--- src/rtl/perspective_divide_pkg.sv ---
// Shared definitions for the perspective-divide stage: FSM encoding,
// half-precision constants and a small normalisation helper.
package perspective_divide_pkg;

    typedef enum logic [2:0] {
        IDLE  = 3'd0,
        DIV_X = 3'd1,
        DIV_Y = 3'd2,
        DIV_Z = 3'd3,
        DIV_W = 3'd4,
        OUT   = 3'd5
    } pd_state_t;

    localparam logic [15:0] HALF_ONE  = 16'h3C00;
    localparam logic [15:0] HALF_SAT  = 16'h7FFF;
    localparam logic [15:0] HALF_QNAN = 16'h7E00;

    // Number of leading zeros of an 11-bit significand (11 when it is zero).
    function automatic logic [3:0] lead_zeros11(input logic [10:0] m);
        logic [3:0] lz;
        lz = 4'd11;
        for (int i = 0; i <= 10; i++) begin
            if (m[i]) begin
                lz = 4'(10 - i);
            end
        end
        return lz;
    endfunction

endpackage

--- src/rtl/perspective_divide_div.sv ---
// Combinational IEEE-754 half-precision divider. Subnormal operands are
// normalised, the quotient is rounded to nearest-even, results that overflow
// saturate to infinity and results below the normal range flush to zero;
// both of those, NaN/infinity operands and a zero divisor raise o_Exception.
module divhalfprecision
    import perspective_divide_pkg::*;
(
    input  logic [15:0] i_Dividend,
    input  logic [15:0] i_Divisor,
    output logic [15:0] o_Quotient,
    output logic        o_Exception
);

    logic               sign_s;
    logic [10:0]        raw_a_s, raw_b_s, mant_a_s, mant_b_s;
    logic [3:0]         lz_a_s, lz_b_s;
    logic signed [7:0]  exp_a_s, exp_b_s, exp_pre_s, exp_fin_s;
    logic [23:0]        num_s, den_s;
    logic [13:0]        q_s;
    logic [10:0]        rem_s;
    logic [9:0]         mant_pre_s, mant_fin_s;
    logic [10:0]        mant_rnd_s;
    logic               guard_s, sticky_s, round_up_s;

    assign sign_s = i_Dividend[15] ^ i_Divisor[15];

    // Unpack both operands and shift subnormal significands up to a leading one.
    always_comb begin
        raw_a_s  = (i_Dividend[14:10] == 5'd0) ? {1'b0, i_Dividend[9:0]} : {1'b1, i_Dividend[9:0]};
        raw_b_s  = (i_Divisor[14:10]  == 5'd0) ? {1'b0, i_Divisor[9:0]}  : {1'b1, i_Divisor[9:0]};
        lz_a_s   = lead_zeros11(raw_a_s);
        lz_b_s   = lead_zeros11(raw_b_s);
        mant_a_s = raw_a_s << lz_a_s;
        mant_b_s = raw_b_s << lz_b_s;
        exp_a_s  = ((i_Dividend[14:10] == 5'd0) ? 8'sd1 : 8'(i_Dividend[14:10])) - 8'(lz_a_s);
        exp_b_s  = ((i_Divisor[14:10]  == 5'd0) ? 8'sd1 : 8'(i_Divisor[14:10]))  - 8'(lz_b_s);
    end

    // Significand ratio lies in (0.5, 2), so 13 fraction bits leave guard and sticky room.
    always_comb begin
        num_s = {mant_a_s, 13'd0};
        den_s = {13'd0, mant_b_s};
        if (mant_b_s != 11'd0) begin
            q_s   = 14'(num_s / den_s);
            rem_s = 11'(num_s % den_s);
        end else begin
            q_s   = 14'd0;
            rem_s = 11'd0;
        end
    end

    // Normalise the raw quotient, then round to nearest-even.
    always_comb begin
        if (q_s[13]) begin
            mant_pre_s = q_s[12:3];
            guard_s    = q_s[2];
            sticky_s   = (q_s[1:0] != 2'd0) || (rem_s != 11'd0);
            exp_pre_s  = exp_a_s - exp_b_s + 8'sd15;
        end else begin
            mant_pre_s = q_s[11:2];
            guard_s    = q_s[1];
            sticky_s   = q_s[0] || (rem_s != 11'd0);
            exp_pre_s  = exp_a_s - exp_b_s + 8'sd14;
        end
        round_up_s = guard_s & (sticky_s | mant_pre_s[0]);
        mant_rnd_s = {1'b0, mant_pre_s} + {10'd0, round_up_s};
        if (mant_rnd_s[10]) begin
            mant_fin_s = 10'd0;
            exp_fin_s  = exp_pre_s + 8'sd1;
        end else begin
            mant_fin_s = mant_rnd_s[9:0];
            exp_fin_s  = exp_pre_s;
        end
    end

    // Pick the final encoding; special operands take priority over arithmetic.
    always_comb begin
        if ((i_Dividend[14:10] == 5'h1F) || (i_Divisor[14:10] == 5'h1F)) begin
            o_Quotient  = HALF_QNAN;
            o_Exception = 1'b1;
        end else if (i_Divisor[14:0] == 15'd0) begin
            o_Quotient  = {sign_s, 5'h1F, 10'd0};
            o_Exception = 1'b1;
        end else if (i_Dividend[14:0] == 15'd0) begin
            o_Quotient  = {sign_s, 15'd0};
            o_Exception = 1'b0;
        end else if (exp_fin_s >= 8'sd31) begin
            o_Quotient  = {sign_s, 5'h1F, 10'd0};
            o_Exception = 1'b1;
        end else if (exp_fin_s <= 8'sd0) begin
            o_Quotient  = {sign_s, 15'd0};
            o_Exception = 1'b1;
        end else begin
            o_Quotient  = {sign_s, exp_fin_s[4:0], mant_fin_s};
            o_Exception = 1'b0;
        end
    end

endmodule

--- src/rtl/perspective_divide.sv ---
// Perspective-divide stage: accepts one clip-space vertex, reuses a single
// half-precision divider over four cycles for x/w, y/w, z/w and 1/w, then
// holds the normalised vertex until downstream takes it.
module perspective_divide
    import perspective_divide_pkg::*;
#(
    parameter logic [15:0] ONE_HALF  = HALF_ONE,
    parameter logic [15:0] SAT_VALUE = HALF_SAT
) (
    input  logic        i_Clock,
    input  logic        i_Reset,
    input  logic        i_Valid,
    output logic        o_Ready,
    input  logic [15:0] i_X,
    input  logic [15:0] i_Y,
    input  logic [15:0] i_Z,
    input  logic [15:0] i_W,
    output logic        o_Valid,
    input  logic        i_Ready,
    output logic [15:0] o_X,
    output logic [15:0] o_Y,
    output logic [15:0] o_Z,
    output logic [15:0] o_InvW,
    output logic        o_Exception
);

    pd_state_t   state_r;
    logic [15:0] x_r, y_r, z_r, w_r;
    logic [15:0] out_x_r, out_y_r, out_z_r, out_invw_r;
    logic        exc_r, ready_r, valid_r;
    logic [15:0] dividend_s, div_quot_s, cap_quot_s;
    logic        div_exc_s, cap_exc_s, w_zero_s;

    assign w_zero_s = (w_r[14:0] == 15'd0);

    // Operand mux: registered component selected by the current divide state.
    always_comb begin
        case (state_r)
            DIV_X:   dividend_s = x_r;
            DIV_Y:   dividend_s = y_r;
            DIV_Z:   dividend_s = z_r;
            DIV_W:   dividend_s = ONE_HALF;
            default: dividend_s = 16'h0000;
        endcase
    end

    divhalfprecision u_div (
        .i_Dividend (dividend_s),
        .i_Divisor  (w_r),
        .o_Quotient (div_quot_s),
        .o_Exception(div_exc_s)
    );

    // A zero divisor bypasses the divider result entirely and saturates.
    always_comb begin
        if (w_zero_s) begin
            cap_quot_s = SAT_VALUE;
            cap_exc_s  = 1'b1;
        end else begin
            cap_quot_s = div_quot_s;
            cap_exc_s  = div_exc_s;
        end
    end

    // Sequencer: accept, four divide passes, then hold the result until taken.
    always_ff @(posedge i_Clock or posedge i_Reset) begin
        if (i_Reset) begin
            state_r    <= IDLE;
            x_r        <= 16'h0000;
            y_r        <= 16'h0000;
            z_r        <= 16'h0000;
            w_r        <= 16'h0000;
            out_x_r    <= 16'h0000;
            out_y_r    <= 16'h0000;
            out_z_r    <= 16'h0000;
            out_invw_r <= 16'h0000;
            exc_r      <= 1'b0;
            ready_r    <= 1'b1;
            valid_r    <= 1'b0;
        end else begin
            case (state_r)
                IDLE: begin
                    if (i_Valid && ready_r) begin
                        x_r     <= i_X;
                        y_r     <= i_Y;
                        z_r     <= i_Z;
                        w_r     <= i_W;
                        exc_r   <= 1'b0;
                        ready_r <= 1'b0;
                        state_r <= DIV_X;
                    end
                end
                DIV_X: begin
                    out_x_r <= cap_quot_s;
                    exc_r   <= exc_r | cap_exc_s;
                    state_r <= DIV_Y;
                end
                DIV_Y: begin
                    out_y_r <= cap_quot_s;
                    exc_r   <= exc_r | cap_exc_s;
                    state_r <= DIV_Z;
                end
                DIV_Z: begin
                    out_z_r <= cap_quot_s;
                    exc_r   <= exc_r | cap_exc_s;
                    state_r <= DIV_W;
                end
                DIV_W: begin
                    out_invw_r <= cap_quot_s;
                    exc_r      <= exc_r | cap_exc_s;
                    valid_r    <= 1'b1;
                    state_r    <= OUT;
                end
                OUT: begin
                    if (i_Ready) begin
                        valid_r <= 1'b0;
                        ready_r <= 1'b1;
                        state_r <= IDLE;
                    end
                end
                default: begin
                    valid_r <= 1'b0;
                    ready_r <= 1'b1;
                    state_r <= IDLE;
                end
            endcase
        end
    end

    assign o_Ready     = ready_r;
    assign o_Valid     = valid_r;
    assign o_X         = out_x_r;
    assign o_Y         = out_y_r;
    assign o_Z         = out_z_r;
    assign o_InvW      = out_invw_r;
    assign o_Exception = exc_r;

endmodule

--- config.mk ---
export PLATFORM = ihp-sg13g2
export DESIGN_NAME = perspective_divide
export DESIGN_NICKNAME = d
export VERILOG_FILES = /design/src/rtl/perspective_divide_pkg.sv /design/src/rtl/perspective_divide_div.sv /design/src/rtl/perspective_divide.sv
export SDC_FILE = /design/constraint.sdc
export NUM_CORES = 1
export LEC_CHECK = 0
export BUFFER_PORTS_ARGS = -buffer_cell sg13g2_buf_2
export CORE_MARGIN = 20
export CORE_UTILIZATION = 25
export CTS_BUF_LIST = sg13g2_buf_8
export DETAILED_ROUTE_END_ITERATION = 16
export HOLD_SLACK_MARGIN = 0.06
export MAX_ROUTING_LAYER = Metal4
export PLACE_DENSITY = 0.49
export SYNTH_ARGS = -nofsm -noshare
export SYNTH_HDL_FRONTEND = slang
export SYNTH_SLANG_ARGS = --single-unit
--- constraint.sdc ---
create_clock -name i_Clock -period 15.82 [get_ports i_Clock]
set_input_delay 2.373 -clock i_Clock [delete_from_list [all_inputs] [get_ports i_Clock]]
set_output_delay 2.373 -clock i_Clock [all_outputs]
set_load 0.02 [all_outputs]
==> results.md, run 1 <==
* Most common cell after layout, fill and taps aside: buf_1
* Worst-skew pair later-pin latency at roughly 0.31 ns
* Register area at about 6600 um2
* Final net count at ~3400
* Startpoint Class: flop
* Post-synthesis compound-gate area fraction at between 20% and 30%
* Final worst-path cycle share at between 90% and 100%
* H-tree depth at 5
* Mux contribution to synthesized area at 8.67%
* CP Class: flop to flop
* Layout cell share with drive strength beyond 1 at a little over an eighth
* Placed Instances at 3070
* Element type at the critical path end: flop
* Critical Path Fanout Max at 8
* Synth Area per Inst at 12.6 um2
* Slowest-stage cell, CP: a221oi_1
* First-pass GRT wire length at about 150000 um
* Delay-heaviest family, CP: compound AO/OA/AOI/OAI gates
* CP required at 15.99 ns
* Synthesized area at 36700 um2
* Vias in the first global route at about 22000
* DR vias/cell at 6.58
* Max Cap Violations at 0
* RSZ-0062 raised after global routing: true
* CTS tree: done
* XOR/XNOR Fraction of Synth Area at 10.0%
* Die width at between 400 and 500 um
* Min-delay src: o_Ready
* Post-DP HPWL at 82600 um
* Worst slew pin tran at approximately 0.74 ns
* Routed Antenna Nets at 0
* Footprint of the multi-input gates at about 25000 um2
* Post-cts hold buffer count at 0
* Metal4 Track Usage GR at 0.0722%
* Full die area at 179000 um2
* Crit Reg-Reg Startpoint: state_r[1]
* Initial core utilization at 25.4%
* Routed vias at around 22000
* Final worst path period need at 15.37 ns
* Final hold vios at 0
* Largest family of logic cells by synthesized area: simple AND/OR/NAND/NOR gates
* Post-Synthesis Cells at between 2000 and 3000
* Post-synthesis share of cell area spent on and, or, nand and nor gates at 26.0%
* IO Count at 135
* Core Footprint at 145000 um2
* Iter 0 DRT Violations at 1214
* Metal2 Track Usage GR at roughly 16%
* First drt pass iteration count at 5
* Syn nets at about 3000
* Number of max-fanout violations in the final report at 1
* Relative slew slack at 70.5%
* Cell Count, Final, Fillers Out at around 3300
* Max Fclk at approximately 65 MHz
* WP buf/inv at 28
* Remaining Overflow, GRT at 0
* Detailed-route DRC error count at 0
* Most frequent cells in the layout: buf_1, o21ai_1, nand2_1, nor2_1, xnor2_1
* Crit-path max cell delay at 0.25 ns
* Largest net degree at the start of global routing at 17
* TAP cells at 0
* Max Transition Viols Final at 0
* Syn. warnings at 1
* Status: finished, violations left
* Worst-path clk slew at 0.02 ns
* Crit path DAT at 15.53 ns
* Hold-critical path depth at 2
* Clock buffer depth at 3
* Most frequent CP cell: a221oi_1
* Failing checks: fanout limit
* Initial antenna violation count at 0
* Crit path from: state_r[1]
* FP Rows at 100
* Synth Register Bits at 134
* GRT Total Usage at a little under a tenth
* Top_reg_cell synth: dfrbpq_1
* Final WL at ~100000 um
* Clock Tree Root: buf_8
* Die height at 423 um
* Fill count at 10208
* Sequential element share of the synthesized area at between 15 and 20%
* Endpoints failing setup at 0
* Area grow syn2layout at 8.14%
* Final Skew at 0.0123 ns
* CTS buffer count at 49
* CTS Sinks at 134
* Antenna diode count at 0
* Routed WL per cell at 30.2 um
* Synth unique cells at 44
* HP Class: flop to flop
* GR Util Metal3 at a little under an eighth
* Critical path depth in cells at 116
* RePlAce Congestion at roughly 0.66
* I/O Buffers at between 100 and 150
* R2r worst-path depth at 116
* Top Usage Layer GRT: Metal2
## flip-flops by register name (all words and copies together), names as in the netlist
register     cells
o_Exception      1
o_Z             16
y_r             16
z_r             16
o_Ready          1
o_Valid          1
state_r          3
o_X             16
w_r             16
x_r             16
o_Y             16
o_InvW          16
## per-stage QoR
stage / utilization (%) / area, um2 / hold slack, ns / setup TNS [ns] / setup slack [ns]
global placement: 25.0 / 36200 / 0.286 / -19.10 / -0.531
CTS: 26.0 / 37700 / 0.296 / 0 / 0.000114
floorplan: - / 36700 / 0.272 / 0 / 1.47
global route: 27.4 / 39700 / 0.317 / -26.67 / -0.733
finish: 27.4 / 39700 / 0.290 / 0 / 0.453
detailed placement: 25.0 / 36200 / 0.290 / -24.71 / -0.673
## Yosys cell counts, types with 3 or more instances
cell type    n  area [um2]
a21o_1      71         902
a21oi_1    219        1990
a21oi_2     16         232
a221oi_1    92        1340
a22oi_1    107        1160
and2_1      61         553
and3_1      32         406
and3_2       4        50.8
and4_1      10         145
buf_1      151        1100
buf_16       6         272
buf_2       89         807
buf_4      107        1550
buf_8       54        1270
dfrbpq_1   134        6560
inv_1       84         457
inv_2        3        21.8
mux2_1     166        3010
mux4_1       4         152
nand2_1    256        1860
nand2_2      6        65.3
nand2b_1    51         463
nand3_1    103         934
nand3b_1    21         267
nand4_1     32         348
nor2_1     239        1730
nor2_2      12         131
nor2b_1     32         290
nor3_1      80         726
nor3_2      14         229
nor4_1      22         240
nor4_2       9         196
o21ai_1    287        2600
or2_1       44         399
or3_1       23         292
or4_1       12         174
xnor2_1    222        3220
xor2_1      32         464
## kinds of logic (layout without fill, tap and decap cells)
logic type / Yosys count / count (layout)
AO/OA/AOI/OAI: 794 / 794
XOR/XNOR: 254 / 254
buffers and inverters: 495 / 922
flip-flops: 134 / 134
multiplexers: 171 / 171
AND/OR/NAND/NOR: 1068 / 1068
## worst reg2reg max path, delay by kind of cell (launching register included)
| family | cells | stage delay (ns) |
|---|---|---|
| DFF | 1 | 0.23 |
| and+or+nand+nor | 29 | 3.39 |
| xor gates and xnor gates | 8 | 1.33 |
| AOI/OAI and AO/OA | 45 | 6.00 |
| buffers and inverters | 28 | 3.25 |
| muxes | 6 | 1.02 |
## what timing repair did
action / 4_1_cts / 5_1_grt
pin swaps: 28 / 189
endpoints found under the setup margin: 40 / 40
endpoints found under the hold margin: 0 / 0
setup buffers: 37 / 187
resized for setup: 21 / 139
cloned: 0 / 0
## final cells by class
cell class / instances / share of cell area, %
inverter: 88 / 1.23
timing repair buffer: 779 / 16.2
clock inverter: 6 / 0.0822
clock buffer: 49 / 2.91
sequential: 134 / 16.5
multi-input combinational: 2287 / 63.0
## path summary, 6_finish.rpt
| path | end | slack, ns |
|---|---|---|
| worst max register to register | o_X[6] | 0.45 |
| worst min register to register | o_Ready | 0.29 |
| max in group asynchronous | o_InvW[4] | 12.28 |
| min in group asynchronous | z_r[13] | 2.36 |
| worst max-delay path | o_X[6] | 0.45 |
| worst min-delay path | o_Ready | 0.29 |
## layer usage
| metal | routed length (um) | vias to the layer above |
|---|---|---|
| Metal5 | 0 | - |
| Metal4 | 3830 | 0 |
| Metal3 | 46400 | 592 |
| Metal2 | 50600 | 10374 |
| Metal1 | - | 11039 |
Power of run 1 is not shown: default switching activity piles up to over one toggle a cycle in this logic, so the estimate is an artifact.
==> run 2: changes to the inputs <==
- CORE_ASPECT_RATIO: not set -> 1.25
==> run 2 against run 1 <==
Effect of this change: the run still ends with fanout limit unresolved; via count rose by 2.1%; global-route usage is 0.25 points higher; sequential share of layout area up 0.069 points; flip-flop and latch count unchanged; count of clock-buffer cells in the layout is the same; register-to-register slack better by 0.06 ns; non-clock buffer count fell by 4; first-iteration DRC count rose by 38%; critical endpoint is now o_InvW[5]; highest routed layer unchanged.
==> results.md, run 2 (synthesized netlist as in run 1, its figures left out) <==
* Status: finished, violations left
* Failing checks: fanout limit
* Delay-heaviest family, CP: compound AO/OA/AOI/OAI gates
* Max Transition Viols Final at 0
* Clock buffer depth at 3
* GRT Total Usage at under 10%
* Iter 0 DRT Violations at roughly 1700
* IO Count at 135
* Relative slew slack at 71.2%
* Die width at between 300 and 400 um
* RR Endpoint: o_InvW[5]
* Largest net degree at the start of global routing at 17
* Endpoints failing setup at 0
* CP Class: flop to flop
* Final Skew at 0.00939 ns
* Post-DP HPWL at 85300 um
* Post-cts hold buffer count at 0
* Setup TNS at 0 ns
* Layout cell share with drive strength beyond 1 at 13.1%
* FP Rows at 112
* Final worst-path cycle share at 96.7%
* Critical path depth in cells at 113
* Number of max-fanout violations in the final report at 1
* Routed Antenna Nets at 0
* Crit Reg-Reg Startpoint: state_r[1]
* Initial antenna violation count at 0
* Reg-to-reg slack, setup at 0.52 ns
* RSZ-0062 raised after global routing: true
* Routed WL per cell at 31.1 um
* I/O Buffers at roughly 130
* Final worst path period need at between 15 and 20 ns
* Fill count at 10252
* R2r worst-path depth at 113
* Initial core utilization at between 20 and 30%
* Crit path DAT at 15.48 ns
* Final WL at 104000 um
* First-pass GRT wire length at 152000 um
* Crit-path max cell delay at 0.30 ns
* Final hold vios at 0
* DR vias/cell at 6.73
* Element type at the critical path end: flop
* Worst slew pin tran at 0.723 ns
* Clock Tree Root: buf_8
* CTS Sinks at 134
* Max Fclk at 65.3 MHz
* Worst-skew pair later-pin latency at about 0.31 ns
* Critical Path Fanout Max at 8
* TAP cells at 0
* Most frequent cells in the layout: buf_1, o21ai_1, nand2_1, nor2_1, xnor2_1
* Startpoint Class: flop
* Hold-critical path depth at 2
* Hold Crit Endpoint: o_InvW[9]
* Detailed-route DRC error count at 0
* Area grow syn2layout at 7.69%
* Full die area at 179000 um2
* Die height at 469 um
* Remaining Overflow, GRT at 0
* RePlAce Congestion at 0.675
* Slowest-stage cell, CP: a221oi_1
* H-tree depth at 5
* Worst-path clk slew at 0.03 ns
* CTS tree: done
* Vias in the first global route at between 20000 and 25000
* Routed vias at approximately 22000
* Most common cell after layout, fill and taps aside: buf_1
* CTS buffer count at 49
* HP Class: flop to flop
* Final net count at ~3400
* Max Cap Violations at 0
* Antenna diode count at 0
* First drt pass iteration count at 5
* WP buf/inv at 27
* Core Footprint at between 100000 and 150000 um2
* CP required at 15.99 ns
* Min-delay src: o_InvW[9]
run 2: changes by cell type in the layout (fill, tap and decap cells not counted), moves of 2 or more:
cell     change
buf_4        +2
buf_8        -3
a21o_2       -5
nor2_2       -2
nor3_2       +2
buf_16       -2
a21oi_1      +4
a21oi_2      -4
nor2_1       +2
nor3_1       -2
inv_1        -2
a21o_1       +5
run 2: per-stage QoR:
stage / setup WS [ns] / hold slack (ns) / cell area [um2] / utilization [%] / cells
2_1_floorplan: 1.47 / 0.272 / 36700 / - / 2916
3_3_place_gp: -0.447 / 0.273 / 36200 / 24.9 / 3076
3_5_place_dp: -0.682 / 0.278 / 36200 / 24.9 / 3076
4_1_cts: 0.000261 / 0.284 / 37700 / 26.0 / 3170
5_1_grt: -0.483 / 0.301 / 39600 / 27.3 / 3339
6_report: 0.516 / 0.283 / 39600 / 27.3 / 3339
run 2: how the worst max path moves through the flow:
stage	start	end	slack, ns
global placement	state_r[1]	o_Z[9]	-0.45
detailed placement	state_r[1]	o_X[9]	-0.68
floorplan	state_r[1]	o_Z[1]	1.47
finish	state_r[1]	o_InvW[5]	0.52
CTS	state_r[1]	o_Y[8]	0.0003
global route	state_r[1]	o_X[6]	-0.48
run 2: area by class of cell:
| cell class | count | area (um2) | area share [%] |
|---|---|---|---|
| multi-input cells | 2287 | 25000 | 63.2 |
| flip-flops and latches | 134 | 6570 | 16.6 |
| clock inverters | 6 | 32.7 | 0.0825 |
| repair buffers | 775 | 6300 | 15.9 |
| inverters | 88 | 497 | 1.26 |
| clock buffers | 49 | 1160 | 2.92 |
run 2: tightest hold or removal path, cell delays in order (launching register included):
cell	delay (ns)
dfrbpq_1	0.17
nand2_1	0.04
o21ai_1	0.04
run 2: what timing repair did:
action                     4_1_cts  5_1_grt
pin swaps                       30      170
hold endpoints to repair         0        0
setup buffers                   39      169
setup endpoints to repair       40       40
resized for setup               11      128
run 2: metal layers:
layer	wire, um	up-vias	GRT usage, %	part of all wire [%]
Metal5	0	-	-	0
Metal4	6770	0	0.231	6.5
Metal3	41400	871	10.3	40
Metal2	55700	10571	18.8	54
Metal1	-	11025	-	-
Power of run 2 is left out for the same reason.
==> run 3: changes to the inputs <==
--- a/config.mk
+++ b/config.mk
@@ -14,3 +14,2 @@
 export HOLD_SLACK_MARGIN = 0.06
-export MAX_ROUTING_LAYER = Metal4
 export PLACE_DENSITY = 0.49
==> constraint.sdc (replaced) <==
create_clock -name i_Clock -period 15.82 [get_ports i_Clock]
set_input_delay 1.582 -clock i_Clock [delete_from_list [all_inputs] [get_ports i_Clock]]
set_output_delay 1.582 -clock i_Clock [all_outputs]
set_load 0.02 [all_outputs]
==> run 3 against run 2 <==
Effect of this change: the run still ends with fanout limit unresolved; wire length up 0.34%; first-iteration DRC count down 6.0%; critical path depth unchanged; cell area about the same; hold slack better by 0.00063 ns; count of clock-buffer cells in the layout unchanged; critical path type unchanged; highest routed layer is now Metal5.
==> results.md, run 3 (synthesized netlist as in run 1, its figures left out) <==
* Worst-path clk slew at 0.03 ns
* Detailed-route DRC error count at 0
* Die width at 383 um
* Setup TNS at 0 ns
* GRT Total Usage at 7.11%
* Startpoint Class: flop
* H-tree depth at 5
* Element type at the critical path end: flop
* I/O Buffers at 134
* Min-delay src: o_InvW[9]
* Reg-to-reg slack, setup at 0.54 ns
* CTS tree: done
* Place WS at -0.682 ns
* Worst-skew pair later-pin latency at a little over 0.3 ns
* Final worst path period need at between 15 and 20 ns
* R2r worst-path depth at 113
* DR vias/cell at 6.74
* FP Rows at 112
* Metal4 wire length at 6800 um
* Final hold vios at 0
* Initial antenna violation count at 0
* TAP cells at 0
* Remaining Overflow, GRT at 0
* Crit-path max cell delay at 0.26 ns
* Final Skew at ~0.011 ns
* Iter 0 DRT Violations at 1570
* CTS Sinks at 134
* Largest net degree at the start of global routing at 17
* Relative slew slack at 71.0%
* Max Fclk at 65.4 MHz
* Slowest-stage cell, CP: o21ai_1
* Final WL at roughly 100000 um
* Final worst-path cycle share at a little over nine tenths
* RSZ-0062 raised after global routing: true
* Core Footprint at between 100000 and 150000 um2
* Worst slew pin tran at ~0.73 ns
* Clock Tree Root: buf_8
* Hold Slack at roughly 0.28 ns
* Routed length on Metal2 at ~56000 um
* Most common cell after layout, fill and taps aside: buf_1
* Max Transition Viols Final at 0
* Crit path DAT at 15.45 ns
* Most frequent CP cell: a221oi_1
* Full die area at 179000 um2
* CP required at 15.99 ns
* Final setup margin at about 0.54 ns
* Highest Signal Layer: Metal5
* Most frequent cells in the layout: buf_1, o21ai_1, nand2_1, nor2_1, xnor2_1
* RePlAce Congestion at around 0.54
* First-pass GRT wire length at 152000 um
* Area grow syn2layout at 7.71%
* Critical Path Fanout Max at 8
* RR Endpoint: o_X[6]
* Endpoints failing setup at 0
* Clock buffer depth at 3
* Number of max-fanout violations in the final report at 1
* Antenna diode count at 0
* Fill count at 10270
* Initial core utilization at around 25%
* Hold Crit Endpoint: o_InvW[9]
* CP Class: flop to flop
* Vias in the first global route at between 20000 and 25000
* Die height at 469 um
* HP Class: flop to flop
* Hold-critical path depth at 2
* Metal3 wire len at 41300 um
* IO Count at between 100 and 150
* Status: finished, violations left
* First drt pass iteration count at 6
* Layout cell share with drive strength beyond 1 at 12.9%
* Routed WL per cell at 31.2 um
* Routed vias at 22505
* Max Cap Violations at 0
* Post-DP HPWL at 85300 um
* CTS buffer count at 49
* Routed Antenna Nets at 0
* Crit Reg-Reg Startpoint: state_r[1]
* Final net count at about 3400
* Failing checks: fanout limit
run 3: changes by cell type in the layout (fill, tap and decap cells not counted), sizes merged:
cell / previous run / this run
buf: 824 / 823
run 3: worst max path at each step:
stage                     startpoint     end  slack (ns)  cells past startpoint
after floorplan           state_r[1]  o_Z[1]        1.47                    128
after global placement    state_r[1]  o_Z[9]       -0.45                    106
after detailed placement  state_r[1]  o_X[9]       -0.68                    103
after CTS                 state_r[1]  o_Y[8]      0.0003                    110
after global routing      state_r[1]  o_X[6]       -0.55                    117
final                     state_r[1]  o_X[6]        0.54                    113
run 3: layer usage:
layer	vias to the layer above	track usage, %
Metal1	11026	-
Metal5	-	0.0225
Metal2	10579	18.8
Metal4	8	0.231
Metal3	892	10.3
run 3: final cells by class:
cell class                 instances  area [um2]  area share (%)
timing repair buffer             774        6320            16.0
sequential                       134        6570            16.6
clock inverter                     6        32.7          0.0825
clock buffer                      49        1160            2.92
inverter                          88         497            1.26
multi-input combinational       2287       25000            63.2
run 3: critical path, delay by kind of cell (launching register included):
family | cells | cell delay, ns
muxes | 7 | 1.06
AOI/OAI and AO/OA | 46 | 6.16
and+or+nand+nor | 28 | 3.82
buffers and inverters | 26 | 2.99
xor gates and xnor gates | 6 | 0.89
DFF | 1 | 0.20
run 3: timing repair:
action | in CTS | in global routing
setup buffers | 39 | 170
resized for setup | 11 | 128
setup endpoints to repair | 40 | 40
hold buffers | 0 | 0
pin swaps | 30 | 169
run 3: through the flow:
stage / cells / cell area (um2) / utilization (%)
floorplan: 2916 / 36700 / -
global route: 3338 / 39600 / 27.3
global placement: 3076 / 36200 / 24.9
CTS: 3170 / 37700 / 26.0
detailed placement: 3076 / 36200 / 24.9
finish: 3338 / 39600 / 27.3
Power of run 3 is left out for the same reason.
